===== config.mk =====
export PLATFORM = asap7
export DESIGN_NAME = elevator_keypad_scanner
export DESIGN_NICKNAME = d
export VERILOG_FILES = /design/src/rtl/elevator_pkg.sv /design/src/rtl/keypad_debounce.sv /design/src/rtl/elevator_keypad_scanner.sv
export SDC_FILE = /design/constraint.sdc
export NUM_CORES = 1
export LEC_CHECK = 0
export BUFFER_PORTS_ARGS = -buffer_cell BUFx2_ASAP7_75t_R
export CAP_MARGIN = 30
export CELL_PAD_IN_SITES_DETAIL_PLACEMENT = 1
export CELL_PAD_IN_SITES_GLOBAL_PLACEMENT = 1
export CORE_MARGIN = 2.5
export CORE_UTILIZATION = 40
export CORNER = WC
export DETAILED_ROUTE_END_ITERATION = 10
export PLACE_DENSITY = 0.73
export RECOVER_POWER = 100
export SLEW_MARGIN = 10
export SYNTH_ARGS = -nofsm -noshare
export SYNTH_HDL_FRONTEND = slang
export SYNTH_SLANG_ARGS = --single-unit

===== constraint.sdc =====
# times in ps, capacitances in fF
create_clock -name clk -period 812 [get_ports clk]
set_input_delay 162.4 -clock clk [delete_from_list [all_inputs] [get_ports clk]]
set_output_delay 162.4 -clock clk [all_outputs]
set_load 1 [all_outputs]

===== src/rtl/elevator_pkg.sv =====
// Shared definitions for the elevator keypad scanner and floor display driver.
package elevator_pkg;

  localparam int FLOOR_W = 5;
  localparam int KEY_W   = 4;

  // Key index = row*3 + col; indices 0..8 are the digits 1..9
  localparam logic [KEY_W-1:0] KEY_STAR = 4'd9;
  localparam logic [KEY_W-1:0] KEY_ZERO = 4'd10;
  localparam logic [KEY_W-1:0] KEY_HASH = 4'd11;

  // Elevator select encodings
  localparam logic ELV1 = 1'b0;
  localparam logic ELV2 = 1'b1;

  // Classification of one full scan frame
  typedef enum logic [1:0] {
    RES_NONE,
    RES_ONE,
    RES_MULTI
  } scan_result_e;

  // Debounce state machine
  typedef enum logic [1:0] {
    ST_IDLE,
    ST_DEBOUNCE,
    ST_PRESSED,
    ST_RELEASE
  } deb_state_e;

  // Seven-segment pattern (gfedcba, active-high) shared with the floor display driver
  function automatic logic [6:0] seg7_digit(input logic [3:0] digit);
    logic [6:0] seg;
    case (digit)
      4'd0:    seg = 7'b0111111;
      4'd1:    seg = 7'b0000110;
      4'd2:    seg = 7'b1011011;
      4'd3:    seg = 7'b1001111;
      4'd4:    seg = 7'b1100110;
      4'd5:    seg = 7'b1101101;
      4'd6:    seg = 7'b1111101;
      4'd7:    seg = 7'b0000111;
      4'd8:    seg = 7'b1111111;
      4'd9:    seg = 7'b1101111;
      default: seg = 7'b1000000;
    endcase
    return seg;
  endfunction

endpackage


===== src/rtl/keypad_debounce.sv =====
// Frame-rate debounce FSM: qualifies a single key over DEB_CNT frames for press
// and DEB_CNT empty frames for release, producing one press strobe per keystroke.
module keypad_debounce
  import elevator_pkg::*;
#(
  parameter int DEB_CNT = 4
) (
  input  logic             clk,
  input  logic             rst_n,
  input  logic             frame_end,
  input  scan_result_e     result,
  input  logic [KEY_W-1:0] code,
  output logic             press_pulse,
  output logic [KEY_W-1:0] press_code,
  output logic             held
);

  localparam int CW = $clog2(DEB_CNT + 1);
  localparam logic [CW-1:0] CNT_ONE  = CW'(1);
  localparam logic [CW-1:0] CNT_DONE = CW'(DEB_CNT);

  deb_state_e       state_reg, state_next;
  logic [CW-1:0]    cnt_reg, cnt_next;
  logic [KEY_W-1:0] code_reg, code_next;

  // State, frame counter and latched key code
  always_ff @(posedge clk or negedge rst_n) begin
    if (!rst_n) begin
      state_reg <= ST_IDLE;
      cnt_reg   <= '0;
      code_reg  <= '0;
    end else begin
      state_reg <= state_next;
      cnt_reg   <= cnt_next;
      code_reg  <= code_next;
    end
  end

  // Next-state logic, evaluated only when a scan frame completes
  always_comb begin
    state_next  = state_reg;
    cnt_next    = cnt_reg;
    code_next   = code_reg;
    press_pulse = 1'b0;
    if (frame_end) begin
      case (state_reg)
        ST_IDLE: begin
          if (result == RES_ONE) begin
            code_next = code;
            cnt_next  = CNT_ONE;
            if (CNT_ONE == CNT_DONE) begin
              state_next  = ST_PRESSED;
              press_pulse = 1'b1;
            end else begin
              state_next = ST_DEBOUNCE;
            end
          end
        end
        ST_DEBOUNCE: begin
          if (result == RES_ONE) begin
            if (code == code_reg) begin
              cnt_next = cnt_reg + CNT_ONE;
              if (cnt_next == CNT_DONE) begin
                state_next  = ST_PRESSED;
                press_pulse = 1'b1;
              end
            end else begin
              // A different single key restarts qualification on the new key
              code_next = code;
              cnt_next  = CNT_ONE;
            end
          end else begin
            state_next = ST_IDLE;
            cnt_next   = '0;
          end
        end
        ST_PRESSED: begin
          // Any key activity keeps the press alive; no auto-repeat
          if (result == RES_NONE) begin
            if (CNT_ONE == CNT_DONE) begin
              state_next = ST_IDLE;
              cnt_next   = '0;
            end else begin
              state_next = ST_RELEASE;
              cnt_next   = CNT_ONE;
            end
          end
        end
        ST_RELEASE: begin
          if (result == RES_NONE) begin
            cnt_next = cnt_reg + CNT_ONE;
            if (cnt_next == CNT_DONE) begin
              state_next = ST_IDLE;
              cnt_next   = '0;
            end
          end else begin
            state_next = ST_PRESSED;
          end
        end
        default: begin
          state_next = ST_IDLE;
          cnt_next   = '0;
        end
      endcase
    end
  end

  // The strobe is combinational on frame_end so the top can register the event once
  assign press_code = code_next;
  assign held       = (state_reg == ST_PRESSED) || (state_reg == ST_RELEASE);

endmodule


===== src/rtl/elevator_keypad_scanner.sv =====
// 4x3 matrix keypad scanner: column strobing, row synchronisation, per-frame
// decode and registered floor-request / elevator-select events.
module elevator_keypad_scanner
  import elevator_pkg::*;
#(
  parameter int SCAN_DIV = 16384,
  parameter int DEB_CNT  = 4
) (
  input  logic               clk,
  input  logic               rst_n,
  input  logic [3:0]         key_row,
  output logic [2:0]         key_col,
  output logic               req_valid,
  output logic [FLOOR_W-1:0] req_floor,
  output logic               req_elv,
  output logic               key_held
);

  localparam int TW = (SCAN_DIV > 1) ? $clog2(SCAN_DIV) : 1;
  localparam logic [TW-1:0] TICK_LAST = TW'(SCAN_DIV - 1);

  logic [3:0]         row_meta_reg, row_sync_reg;
  logic [TW-1:0]      tick_cnt_reg;
  logic [1:0]         col_reg;
  logic [1:0]         acc_hits_reg;
  logic [KEY_W-1:0]   acc_code_reg;
  logic               req_valid_reg, req_elv_reg, elv_sel_reg;
  logic [FLOOR_W-1:0] req_floor_reg;

  logic               tick, frame_end;
  logic [1:0]         col_hits, col_row, frame_hits;
  logic [2:0]         hits_sum;
  logic [KEY_W-1:0]   frame_code;
  scan_result_e       frame_result;
  logic               press_pulse, held;
  logic [KEY_W-1:0]   press_code;

  assign tick      = (tick_cnt_reg == TICK_LAST);
  assign frame_end = tick && (col_reg == 2'd2);
  assign key_col   = 3'b001 << col_reg;

  // Two-flop synchroniser for the asynchronous row inputs
  always_ff @(posedge clk or negedge rst_n) begin
    if (!rst_n) begin
      row_meta_reg <= '0;
      row_sync_reg <= '0;
    end else begin
      row_meta_reg <= key_row;
      row_sync_reg <= row_meta_reg;
    end
  end

  // Column dwell divider and column rotation
  always_ff @(posedge clk or negedge rst_n) begin
    if (!rst_n) begin
      tick_cnt_reg <= '0;
      col_reg      <= '0;
    end else if (tick) begin
      tick_cnt_reg <= '0;
      col_reg      <= (col_reg == 2'd2) ? 2'd0 : col_reg + 2'd1;
    end else begin
      tick_cnt_reg <= tick_cnt_reg + TW'(1);
    end
  end

  // Decode the current column's rows and merge with the partial frame
  always_comb begin
    col_hits = '0;
    col_row  = '0;
    for (int r = 0; r < 4; r++) begin
      if (row_sync_reg[r]) begin
        col_hits = (col_hits == 2'd2) ? 2'd2 : col_hits + 2'd1;
        col_row  = 2'(r);
      end
    end
    hits_sum   = {1'b0, acc_hits_reg} + {1'b0, col_hits};
    frame_hits = (hits_sum >= 3'd2) ? 2'd2 : hits_sum[1:0];
    frame_code = (col_hits == 2'd1) ? ({2'b00, col_row} * 4'd3 + {2'b00, col_reg})
                                    : acc_code_reg;
    case (frame_hits)
      2'd0:    frame_result = RES_NONE;
      2'd1:    frame_result = RES_ONE;
      default: frame_result = RES_MULTI;
    endcase
  end

  // Frame accumulator, cleared when the frame is handed to the debouncer
  always_ff @(posedge clk or negedge rst_n) begin
    if (!rst_n) begin
      acc_hits_reg <= '0;
      acc_code_reg <= '0;
    end else if (frame_end) begin
      acc_hits_reg <= '0;
      acc_code_reg <= '0;
    end else if (tick) begin
      acc_hits_reg <= frame_hits;
      acc_code_reg <= frame_code;
    end
  end

  keypad_debounce #(
    .DEB_CNT(DEB_CNT)
  ) u_debounce (
    .clk        (clk),
    .rst_n      (rst_n),
    .frame_end  (frame_end),
    .result     (frame_result),
    .code       (frame_code),
    .press_pulse(press_pulse),
    .press_code (press_code),
    .held       (held)
  );

  // Turn a qualified keystroke into a floor request or an elevator selection
  always_ff @(posedge clk or negedge rst_n) begin
    if (!rst_n) begin
      req_valid_reg <= 1'b0;
      req_floor_reg <= '0;
      req_elv_reg   <= ELV1;
      elv_sel_reg   <= ELV1;
    end else begin
      req_valid_reg <= 1'b0;
      if (press_pulse) begin
        if (press_code <= 4'd8) begin
          req_valid_reg <= 1'b1;
          req_floor_reg <= FLOOR_W'(press_code) + FLOOR_W'(1);
          req_elv_reg   <= elv_sel_reg;
        end else if (press_code == KEY_STAR) begin
          elv_sel_reg <= ELV1;
        end else if (press_code == KEY_HASH) begin
          elv_sel_reg <= ELV2;
        end
      end
    end
  end

  assign req_valid = req_valid_reg;
  assign req_floor = req_floor_reg;
  assign req_elv   = req_elv_reg;
  assign key_held  = held;

endmodule

# Word level (Yosys, flattened, before mapping)
# Index checks and enable logic that the tools add are counted.
# totals
ff_bits	47
latch_bits	0
ramBits	0
mem_bits_ro	0
output_inout_bits	11
elab_cells	107
n_memories	0
# classes
add_sub_neg	9
n_mul	1
div	0
magnitude_cmp	2
eq_ne	21
shift	1
n_mux	48
bitwise	1
reduce_logical	11
# ops
cell	count
$mux 2	19
$mux 4	7
$mux 3	6
$add 14x1->14 const B	1
$eq 14x14->1 const B	1
$mux 14	1
$eq 2x2->1 const B	6
$pmux 3 s4	1
$mux 1	11
$add 2x1->2 const B	4
$eq 2x1->1 const B	4
$eq 4x4->1 const B	2
$pmux 2 s4	1
$pmux 4 s2	1
$logic_not 2->1	3
$ne 2x1->1 const B	3
$ne 3x3->1 const B	2
$reduce_and 6->1	1
$add 4x1->5 const B	1
$add 4x2->4	1
$eq 4x4->1	1
$le 4x4->1 const B	1
$mul 2x2->4 const B	1
$pmux 2 s2	1
13 further kinds	14

# Logic depth before layout (Yosys ltp)
# Gate-level depths: netlist (run 1).
# logic_depth
word_depth	22
mapped_depth	11
depth_no_buf	10

# Cells and area by module
# Synthesis (run 1) repeated with hierarchy kept, for this count alone.
# hier_totals
cells_unflattened	239
hier_area_um2	36.669
# modules_own_cells
module	instances	cells_per_inst	area_each_um2	seq_area_each_um2
elevator_keypad_scanner	1	173	27.425	14.405
keypad_debounce	1	66	9.244	3.412

# Least setup slack after synthesis (run 1)
# Ideal clock, no wire load.
# synth_timing
path_type	register -> register
startpoint	reg tick_cnt_reg[0]
endpoint	reg req_floor_reg[1], in the netlist req_floor[1]
setup_ps	37.4
arrival_ps	616.9
slack_ps	157.8
path_stages_with_launch	11
synth_period_minus_slack_ps	654.2
cell_sequence	DFFASRHQNx1 OR5x2 OR5x1 BUFx6f OR2x6 OR3x1 NAND2x1 OAI21x1 AO21x2 OA211x2 AOI21x1
# synth_via
elab_chain_len	5
elab_cells_between_ends	7
# synth_lines
item	line_no	rtl
start, declared	elevator_keypad_scanner.sv:23	logic [TW-1:0] tick_cnt_reg;
start signal, assigned	elevator_keypad_scanner.sv:62	tick_cnt_reg <= tick_cnt_reg + TW'(1);
$eq 14x14->1 *	elevator_keypad_scanner.sv:38	assign tick = (tick_cnt_reg == TICK_LAST);
$logic_and 1x1->1 *	elevator_keypad_scanner.sv:39	assign frame_end = tick && (col_reg == 2'd2);
$mux 4	keypad_debounce.sv:45	if (frame_end) begin
$le 4x4->1	elevator_keypad_scanner.sv:124	if (press_code <= 4'd8) begin
$reduce_and 2->1 (no source line)	n/a	
end signal, assigned	elevator_keypad_scanner.sv:126	req_floor_reg <= FLOOR_W'(press_code) + FLOOR_W'(1);
end, declared	elevator_keypad_scanner.sv:28	logic [FLOOR_W-1:0] req_floor_reg;
# Mark *: on every way between the ends. The rest lies on a longest branch, timed or not.
# A chain may end at the register's enable or synchronous reset.

# Worst setup path in the final report (run 1)
# layout_timing
startpoint	reg tick_cnt_reg[0]
endpoint	reg req_floor_reg[2], in the netlist req_floor[2]
# Same word-level chain as after synthesis.

==> flow_summary.yaml, run 1 <==
finish:
  fill_cells: 645
  area_delta_synth_final_pct: 13.2
  drive_above_1_share_pct: 27.4
  instances_no_fill: 412
  post-route-util_pct: 47.1
  nets: 345
  diodes: 0
  largest_reg_flops: 14
worst_setup_path:
  start_kind: "flop"
  required_ps: 874
  reg2regPathDepth: 9
  reg2reg_slack_ps: 94
  reg2reg_to: "req_floor[2]"
  path_class: "flop to flop"
  cp_data_arrival_time_ps: 779
  worstSetupEndpointType: "flop"
  critPathMaxFanout: 7
  reg2reg_from: "tick_cnt_reg[0]"
route:
  viasPerCell: 6.56
  first_pass_iters: 3
  drc: 0
  finalWirelength_um: 738
  dr.first_iter.drc_count: 79
  wl_per_cell_um: 1.79
  via_count: 2701
  final_antenna_net_count: 0
clock_tree:
  clk_path_buf_depth: 2
  hold_buffers: 0
  clock_latency_ps: 85
  clock-sinks: 47
  tritoncts: "built"
  clkTransAtPathRegs_ps: 70
  cts_resized: 0
  cts_root_buf: "BUFx2"
  cts_setup_buffers: 0
  cts_buffers: 5
  htreeDepth: 2
floorplanning:
  start_util_pct: 41.6
  rows: 36
  dieWidth_um: 15.0
  ios: 17
  die-area_um2: 226
  core_region_area_um2: 96.6
  dieHeight_um: 15.0
hold_path:
  whs_endpoint: "row_sync_reg[2]"
  min-delay-start: "row_meta_reg[2]"
  holdPathStages: 1
  hp-class: "flop to flop"
global_routing:
  top_usage_layer: "M2"
  grt_use_m4_pct: 1.31
  m2_usage_pct: 9.04
  use_m3_pct: 7.92
  grt_pass1_vias: 2501
  grt_max_degree: 25
  grt_pass1_wl_mm: 1.21
  grtUsageTotal_pct: 3.94
  gr-total-overflow: 0
place:
  place_hpwl_um: 570
  dp.cells: 404
  numPortBuffers: 16
  place_congestion: 0.543
power_and_ir_drop:
  leakage_nw: 482
  total_power_mw: 0.0757
  ir_worst_vdd_uv: 621
  power.density_mw_per_mm2: 1660
timing:
  rsz0062_at_grt: "no"
  slew_violations: 0
  finalHoldViolCount: 0
  fin_skew_ps: 9.61
  period_share_pct: 88.4
  maxSlewHeadroom_pct: 36.2
  max_freq_mhz: 1390
  fin_crit_ps: 718
  worstMarginPinSlew_ps: 204
  setup_violations: 0
  setup_tns_ps: 0
synthesis:
  yosysTopAreaCellShare_pct: 44.3
  syn_area_um2: 40.2
  async_flop_share_pct: 100
  yosys_warnings: 1
  synth_area_per_cell_um2: 0.145
  seq_area_frac_synth_pct: 44.3
  yosys.area.top_type: "DFFASRHQNx1"
  ys_types: 39
  ys_seq_elements: 47
  postSynthCellCount: 278
  synth_most_common_cell: "DFFASRHQNx1"
  ys.flop_type: "DFFASRHQNx1"
  synth_common_cells: "DFFASRHQNx1 (47), INVx1 (28), AO21x1 (23), OR3x1 (22), AND2x2 (18)"
  ys_top_cells_by_area: "DFFASRHQNx1 (44%), XOR2x2 (5.2%), AO21x1 (5.0%)"
flow_run:
  cap_viol_max_count: 0
outcome:
  status: "complete, no violations"
## cell usage in the layout (no fill, tap or decap), drive strengths merged, types with 4 or more instances in the layout
cell        n
DFFASRHQN  47
TIEHI      47
INV        33
AO21       25
BUF        24
OR3        22
AND2       18
AND3       14
XOR2       13
NOR2       12
OA21       12
OAI21      11
NAND2      11
AND4        7
OA211       6
AOI21       6
OR4         6
OR2         4
OR5         4
## metal layers
metal	part of all wire [%]	wire, um
M3	51	373
M6	0	0
M4	4.6	34
M7	0	0
M5	1.8	13
M2	43	316
## worst max path at each step
stage | slack (ps) | end | start | cells past startpoint
2_1_floorplan | 158 | req_floor[1] | tick_cnt_reg[0] | 10
3_3_place_gp | 122 | req_floor[2] | tick_cnt_reg[0] | 9
3_5_place_dp | 115 | req_floor[2] | tick_cnt_reg[0] | 9
4_1_cts | 105 | req_floor[2] | tick_cnt_reg[0] | 9
5_1_grt | 63 | acc_code_reg[1] | tick_cnt_reg[0] | 8
6_report | 94 | req_floor[2] | tick_cnt_reg[0] | 9
## power by group
group / internal, mW / switching (mW) / leakage (nW)
logic: 0.00397 / 0.00564 / 373
clock network: 0.0139 / 0.0180 / 15.3
registers: 0.0325 / 0.00113 / 93.9
total: 0.0504 / 0.0248 / 482
## worst max-delay path, cell delays in order (launching register included)
cell	delay, ps
DFFASRHQNx1	129
OR5x2	108
OR5x1	115
OR2x4	71
OR3x1	61
NAND2x1	28
OAI21x1	30
AO21x1	56
NAND2x1	50
OA21x2	46
## metrics by stage
stage,hold slack (ps),worst slack (ps),instance area [um2]
final,56.6,94.4,45.5
after global routing,55.3,63.0,45.5
after CTS,60.2,105,45.6
after detailed placement,68.2,115,44.7
after global placement,67.4,122,44.7
after floorplan,67.2,158,42.2
## layout make-up
type                    instances  area [um2]  area share, %
tie cells                      47        2.06           4.52
clock buffers                   7       0.773           1.70
repair buffers                 17        1.24           2.72
flip-flops and latches         47        17.8           39.2
well taps                      72        2.10           4.61
multi-input cells             189        20.0           43.9
clock inverters                 1       0.117          0.256
inverters                      32        1.44           3.17
## kinds of logic (layout without fill, tap and decap cells)
| group | Yosys count | in the layout | synth area share (%) |
|---|---|---|---|
| AOI/OAI and AO/OA | 69 | 69 | 18.9 |
| buffers and inverters | 41 | 57 | 5.70 |
| DFF | 47 | 47 | 44.3 |
| and+or+nand+nor | 104 | 104 | 24.6 |
| xor gates and xnor gates | 15 | 15 | 6.02 |
| adders and majority gates | 1 | 1 | 0.327 |
| other | 1 | 47 | 0.109 |
Power figures use the tool's default switching activity.
==> run 2, diff against run 1 <==
--- a/config.mk
+++ b/config.mk
@@ -8,12 +8,12 @@
 export BUFFER_PORTS_ARGS = -buffer_cell BUFx2_ASAP7_75t_R
 export CAP_MARGIN = 30
 export CELL_PAD_IN_SITES_DETAIL_PLACEMENT = 1
-export CELL_PAD_IN_SITES_GLOBAL_PLACEMENT = 1
+export CELL_PAD_IN_SITES_GLOBAL_PLACEMENT = 2
 export CORE_MARGIN = 2.5
 export CORE_UTILIZATION = 40
 export CORNER = WC
 export DETAILED_ROUTE_END_ITERATION = 10
-export PLACE_DENSITY = 0.73
+export PLACE_DENSITY = 0.83
 export RECOVER_POWER = 100
 export SLEW_MARGIN = 10
 export SYNTH_ARGS = -nofsm -noshare
==> run 2 against run 1 <==
Against the previous run: fmax decreased by 0.13%; hold slack gained 3.7 ps; sequential cell count did not move; critical path depth unchanged; via count fell by 1.3%; die area stayed put; sequential power about the same; wire length increased by 5.7%; non-clock buffer count stayed put; final cell count down 0.24%; cell area shrank 0.80%.
==> flow_summary.yaml, run 2 (same netlist as run 1, synthesis figures left out) <==
place:
  place_congestion: 0.542
  place_hpwl_um: 602
  numPortBuffers: 16
  post-place-ws_ps: 109
route:
  wl_per_cell_um: 1.90
  viasPerCell: 6.49
  drc: 0
  dr.first_iter.drc_count: 52
  final_antenna_net_count: 0
  first_pass_iters: 2
  via_count: 2667
  finalWirelength_um: 780
timing:
  slew_violations: 0
  rsz0062_at_grt: "no"
  setup_tns_ps: 0
  finalHoldViolCount: 0
  setup_violations: 0
  maxSlewHeadroom_pct: 36.9
  fin_ws_ps: 93.5
  fin_crit_ps: 719
  worstMarginPinSlew_ps: 202
  fin_skew_ps: 9.98
  period_share_pct: 88.5
  max_freq_mhz: 1390
global_routing:
  gr-total-overflow: 0
  grt_pass1_vias: 2588
  grtUsageTotal_pct: 4.23
  grt_max_degree: 26
  grt_pass1_wl_mm: 1.28
worst_setup_path:
  cp_data_arrival_time_ps: 779
  required_ps: 873
  reg2reg_slack_ps: 93
  worstSetupEndpointType: "flop"
  path_class: "flop to flop"
  critPathMaxFanout: 7
  start_kind: "flop"
outcome:
  status: "complete, no violations"
clock_tree:
  htreeDepth: 2
  clock-sinks: 47
  cts_resized: 0
  clock_latency_ps: 84
  cts_buffers: 5
  clkTransAtPathRegs_ps: 64
  clk_path_buf_depth: 2
  cts_root_buf: "BUFx2"
  cts_setup_buffers: 0
  hold_buffers: 0
  tritoncts: "built"
power_and_ir_drop:
  ir_worst_vdd_uv: 616
  power.density_mw_per_mm2: 1480
  leakage_nw: 474
floorplanning:
  dieWidth_um: 15.0
  core_region_area_um2: 96.6
  dieHeight_um: 15.0
  ios: 17
  die-area_um2: 226
  rows: 36
  start_util_pct: 41.6
finish:
  largest_reg_flops: 14
  area_delta_synth_final_pct: 12.3
  layout_common_cells: "DFFASRHQNx1 (47), TIEHIx1 (47), INVx1 (31)"
  nets: 345
  fill_cells: 640
  diodes: 0
  drive_above_1_share_pct: 27.1
hold_path:
  hp-class: "flop to flop"
flow_run:
  cap_viol_max_count: 0
-- run 2: layout make-up --
| cell class | instances | area [um2] | area share [%] |
|---|---|---|---|
| clock buffer | 5 | 0.365 | 0.807 |
| clock inverter | 2 | 0.160 | 0.355 |
| inverter | 32 | 1.44 | 3.20 |
| multi-input combinational | 189 | 20.0 | 44.2 |
| sequential | 47 | 17.8 | 39.5 |
| tap | 72 | 2.10 | 4.65 |
| tie | 47 | 2.06 | 4.55 |
| timing repair buffer | 17 | 1.24 | 2.75 |
-- run 2: per-stage QoR --
step | std cells | hold slack (ps) | instance area [um2] | util [%] | total power [mW]
floorplan | 324 | 67.2 | 42.2 | - | 0.0427
global placement | 404 | 67.2 | 44.7 | 46.3 | 0.0447
detailed placement | 404 | 68.6 | 44.7 | 46.3 | 0.0449
CTS | 411 | 61.5 | 45.3 | 46.9 | 0.0680
global route | 411 | 55.2 | 45.1 | 46.7 | 0.0703
finish | 411 | 60.3 | 45.1 | 46.7 | 0.0669
-- run 2: worst paths after layout --
path                                 start               end  depth (start not counted)
max                        tick_cnt_reg[0]      req_floor[2]                          9
min                        row_meta_reg[2]   row_sync_reg[2]                          1
max reg2reg                tick_cnt_reg[0]      req_floor[2]                          9
min reg2reg                row_meta_reg[2]   row_sync_reg[2]                          1
max in group asynchronous            rst_n  tick_cnt_reg[10]                          2
min in group asynchronous            rst_n         req_valid                          1
-- run 2: per-layer routing --
| metal | global-route usage (%) | vias up | wire length (um) |
|---|---|---|---|
| M4 | 1.26 | 19 | 36 |
| M3 | 8.81 | 69 | 403 |
| M1 | - | 1035 | - |
| M5 | 1.00 | 0 | 18 |
| M6 | 0 | 0 | 0 |
| M7 | 0 | - | 0 |
| M2 | 9.34 | 1544 | 322 |
-- run 2: worst max-delay path, cell delays in order, from the launching register on --
cell	delay [ps]
DFFASRHQNx1	131
OR5x2	109
OR5x1	113
OR2x4	71
OR3x1	62
NAND2x1	28
OAI21x1	31
AO21x1	55
NAND2x1	50
OA21x2	47
-- run 2: power breakdown --
part           total [mW]  internal (mW)  switching (mW)
clock              0.0231        0.00598          0.0171
sequential         0.0338         0.0325         0.00115
combinational      0.0100        0.00398         0.00569
==> run 3, diff against run 2 <==
--- a/config.mk
+++ b/config.mk
@@ -13,7 +13,7 @@
 export CORE_UTILIZATION = 40
 export CORNER = WC
 export DETAILED_ROUTE_END_ITERATION = 10
-export PLACE_DENSITY = 0.83
+export PLACE_DENSITY_LB_ADDON = 0.12
 export RECOVER_POWER = 100
 export SLEW_MARGIN = 10
 export SYNTH_ARGS = -nofsm -noshare
==> run 3 against run 2 <==
Against the previous run: first-iteration DRC count rose by 40%; sequential power is essentially flat; power up 6.6%; combinational power about the same; critical endpoint unchanged; largest cell class unchanged.
==> flow_summary.yaml, run 3 (same netlist as run 1, synthesis figures left out) <==
route:
  first_pass_iters: 2
  viasPerCell: 6.56
  finalWirelength_um: 786
  via_count: 2711
  drc: 0
  dr.first_iter.drc_count: 73
  wl_per_cell_um: 1.90
  final_antenna_net_count: 0
worst_setup_path:
  worstSetupEndpointType: "flop"
  cp_slowest_stage_delay_ps: 132
  cpMostUsedCell: "NAND2x1"
  path_class: "flop to flop"
  critPathBufInv: 0
  path_cells: "OR5x2 > OR5x1 > OR2x4 > OR3x1 > NAND2x1 > OAI21x1 > AO21x1 > NAND2x1 > OA21x2"
  cp_data_arrival_time_ps: 783
  slowest_stage: "DFFASRHQNx1"
  start_kind: "flop"
  startpoint: "tick_cnt_reg[0]"
  crit_family: "simple AND/OR/NAND/NOR gates"
  required_ps: 873
  critPathMaxFanout: 7
  reg2reg_from: "tick_cnt_reg[0]"
hold_path:
  hp-class: "flop to flop"
  min-delay-start: "row_meta_reg[2]"
timing:
  period_share_pct: 89.0
  setup_tns_ps: 0
  hold_ws_ps: 60.7
  slew_violations: 0
  fin_crit_ps: 723
  max_freq_mhz: 1380
  fin_skew_ps: 10.6
  rsz0062_at_grt: "no"
  setup_violations: 0
  worstMarginPinSlew_ps: 202
  maxSlewHeadroom_pct: 36.9
  finalHoldViolCount: 0
clock_tree:
  clock-sinks: 47
  htreeDepth: 2
  clkTransAtPathRegs_ps: 71
  cts_root_buf: "BUFx2"
  clock_latency_ps: 87
  cts_buffers: 5
  cts_resized: 0
  hold_buffers: 0
  clk_path_buf_depth: 2
  cts_setup_buffers: 0
  tritoncts: "built"
place:
  place_hpwl_um: 610
  numPortBuffers: 16
  place_congestion: 0.556
power_and_ir_drop:
  intPower_mw: 0.0460
  power.density_mw_per_mm2: 1570
  p_comb_share_pct: 14.0
  p_clk_share_pct: 38.7
  swShare_pct: 34.8
  seqPwrFrac_pct: 47.3
  p_sw_mw: 0.0248
  ir_worst_vdd_uv: 523
  leakage_nw: 480
floorplanning:
  dieHeight_um: 15.0
  start_util_pct: 41.6
  ios: 17
  core_region_area_um2: 96.6
  die-area_um2: 226
  dieWidth_um: 15.0
  rows: 36
global_routing:
  grt_pass1_wl_mm: 1.30
  top_usage_layer: "M2"
  m2_usage_pct: 9.39
  grt_use_m4_pct: 1.36
  grt_pass1_vias: 2607
  grt_max_degree: 29
  gr-total-overflow: 0
  grtUsageTotal_pct: 4.28
  use_m3_pct: 9.01
finish:
  diodes: 0
  multiInputGateArea_um2: 20.0
  layout_common_cells: "DFFASRHQNx1 (47), TIEHIx1 (47), INVx1 (31)"
  area_delta_synth_final_pct: 13.0
  fill_cells: 641
  largest_reg_flops: 14
  drive_above_1_share_pct: 27.6
  nets: 346
  regArea_um2: 17.8
outcome:
  status: "complete, no violations"
flow_run:
  cap_viol_max_count: 0
-- run 3: changes by cell type in the layout (fill, tap and decap cells not counted) --
cell and change:
BUFx2 +1, BUFx8 +1, INVx4 -1, INVx6 +1
-- run 3: worst reg2reg max path, stage by stage (launching register included) --
cell	delay [ps]
DFFASRHQNx1	132
OR5x2	110
OR5x1	114
OR2x4	71
OR3x1	61
NAND2x1	28
OAI21x1	30
AO21x1	55
NAND2x1	50
OA21x2	47
-- run 3: per-layer routing --
metal	routed length, um	part of all wire, %	vias to the layer above
M3	405	52	72
M7	0	0	-
M1	-	-	1038
M5	13	1.7	0
M4	39	5.0	17
M6	0	0	0
M2	327	42	1584
-- run 3: through the flow --
step | std cells | setup WS, ps | total power, mW | utilization (%) | cell area, um2
after floorplan | 324 | 158 | 0.0427 | - | 42.2
after global placement | 405 | 120 | 0.0448 | 46.4 | 44.8
after detailed placement | 405 | 113 | 0.0449 | 46.4 | 44.8
after CTS | 413 | 99.7 | 0.0722 | 47.1 | 45.5
after global routing | 413 | 66.0 | 0.0743 | 47.0 | 45.4
final | 413 | 89.2 | 0.0713 | 47.0 | 45.4
-- run 3: worst paths after layout --
kind / end / slack [ps] / depth (start not counted)
worst max-delay path: req_floor[2] / 89 / 9
worst min-delay path: row_sync_reg[2] / 61 / 1
worst max register to register: req_floor[2] / 89 / 9
worst min register to register: row_sync_reg[2] / 61 / 1
max in group asynchronous: u_debounce.code_reg[0] / 561 / 2
min in group asynchronous: u_debounce.cnt_reg[2] / 82 / 1
-- run 3: layout make-up --
cell class | count | share of cell area, %
inverter | 32 | 3.18
tie | 47 | 4.53
clock inverter | 2 | 0.417
timing repair buffer | 18 | 2.89
clock buffer | 6 | 1.19
sequential | 47 | 39.2
tap | 72 | 4.62
multi-input combinational | 189 | 43.9
-- run 3: power by group through the flow --
stage               clock, mW  sequential (mW)  combinational (mW)
floorplan                   0           0.0340             0.00869
global placement            0           0.0349             0.00990
detailed placement          0           0.0349             0.00998
CTS                    0.0284           0.0338              0.0100
global route           0.0298           0.0339              0.0106
finish                 0.0276           0.0338             0.00997
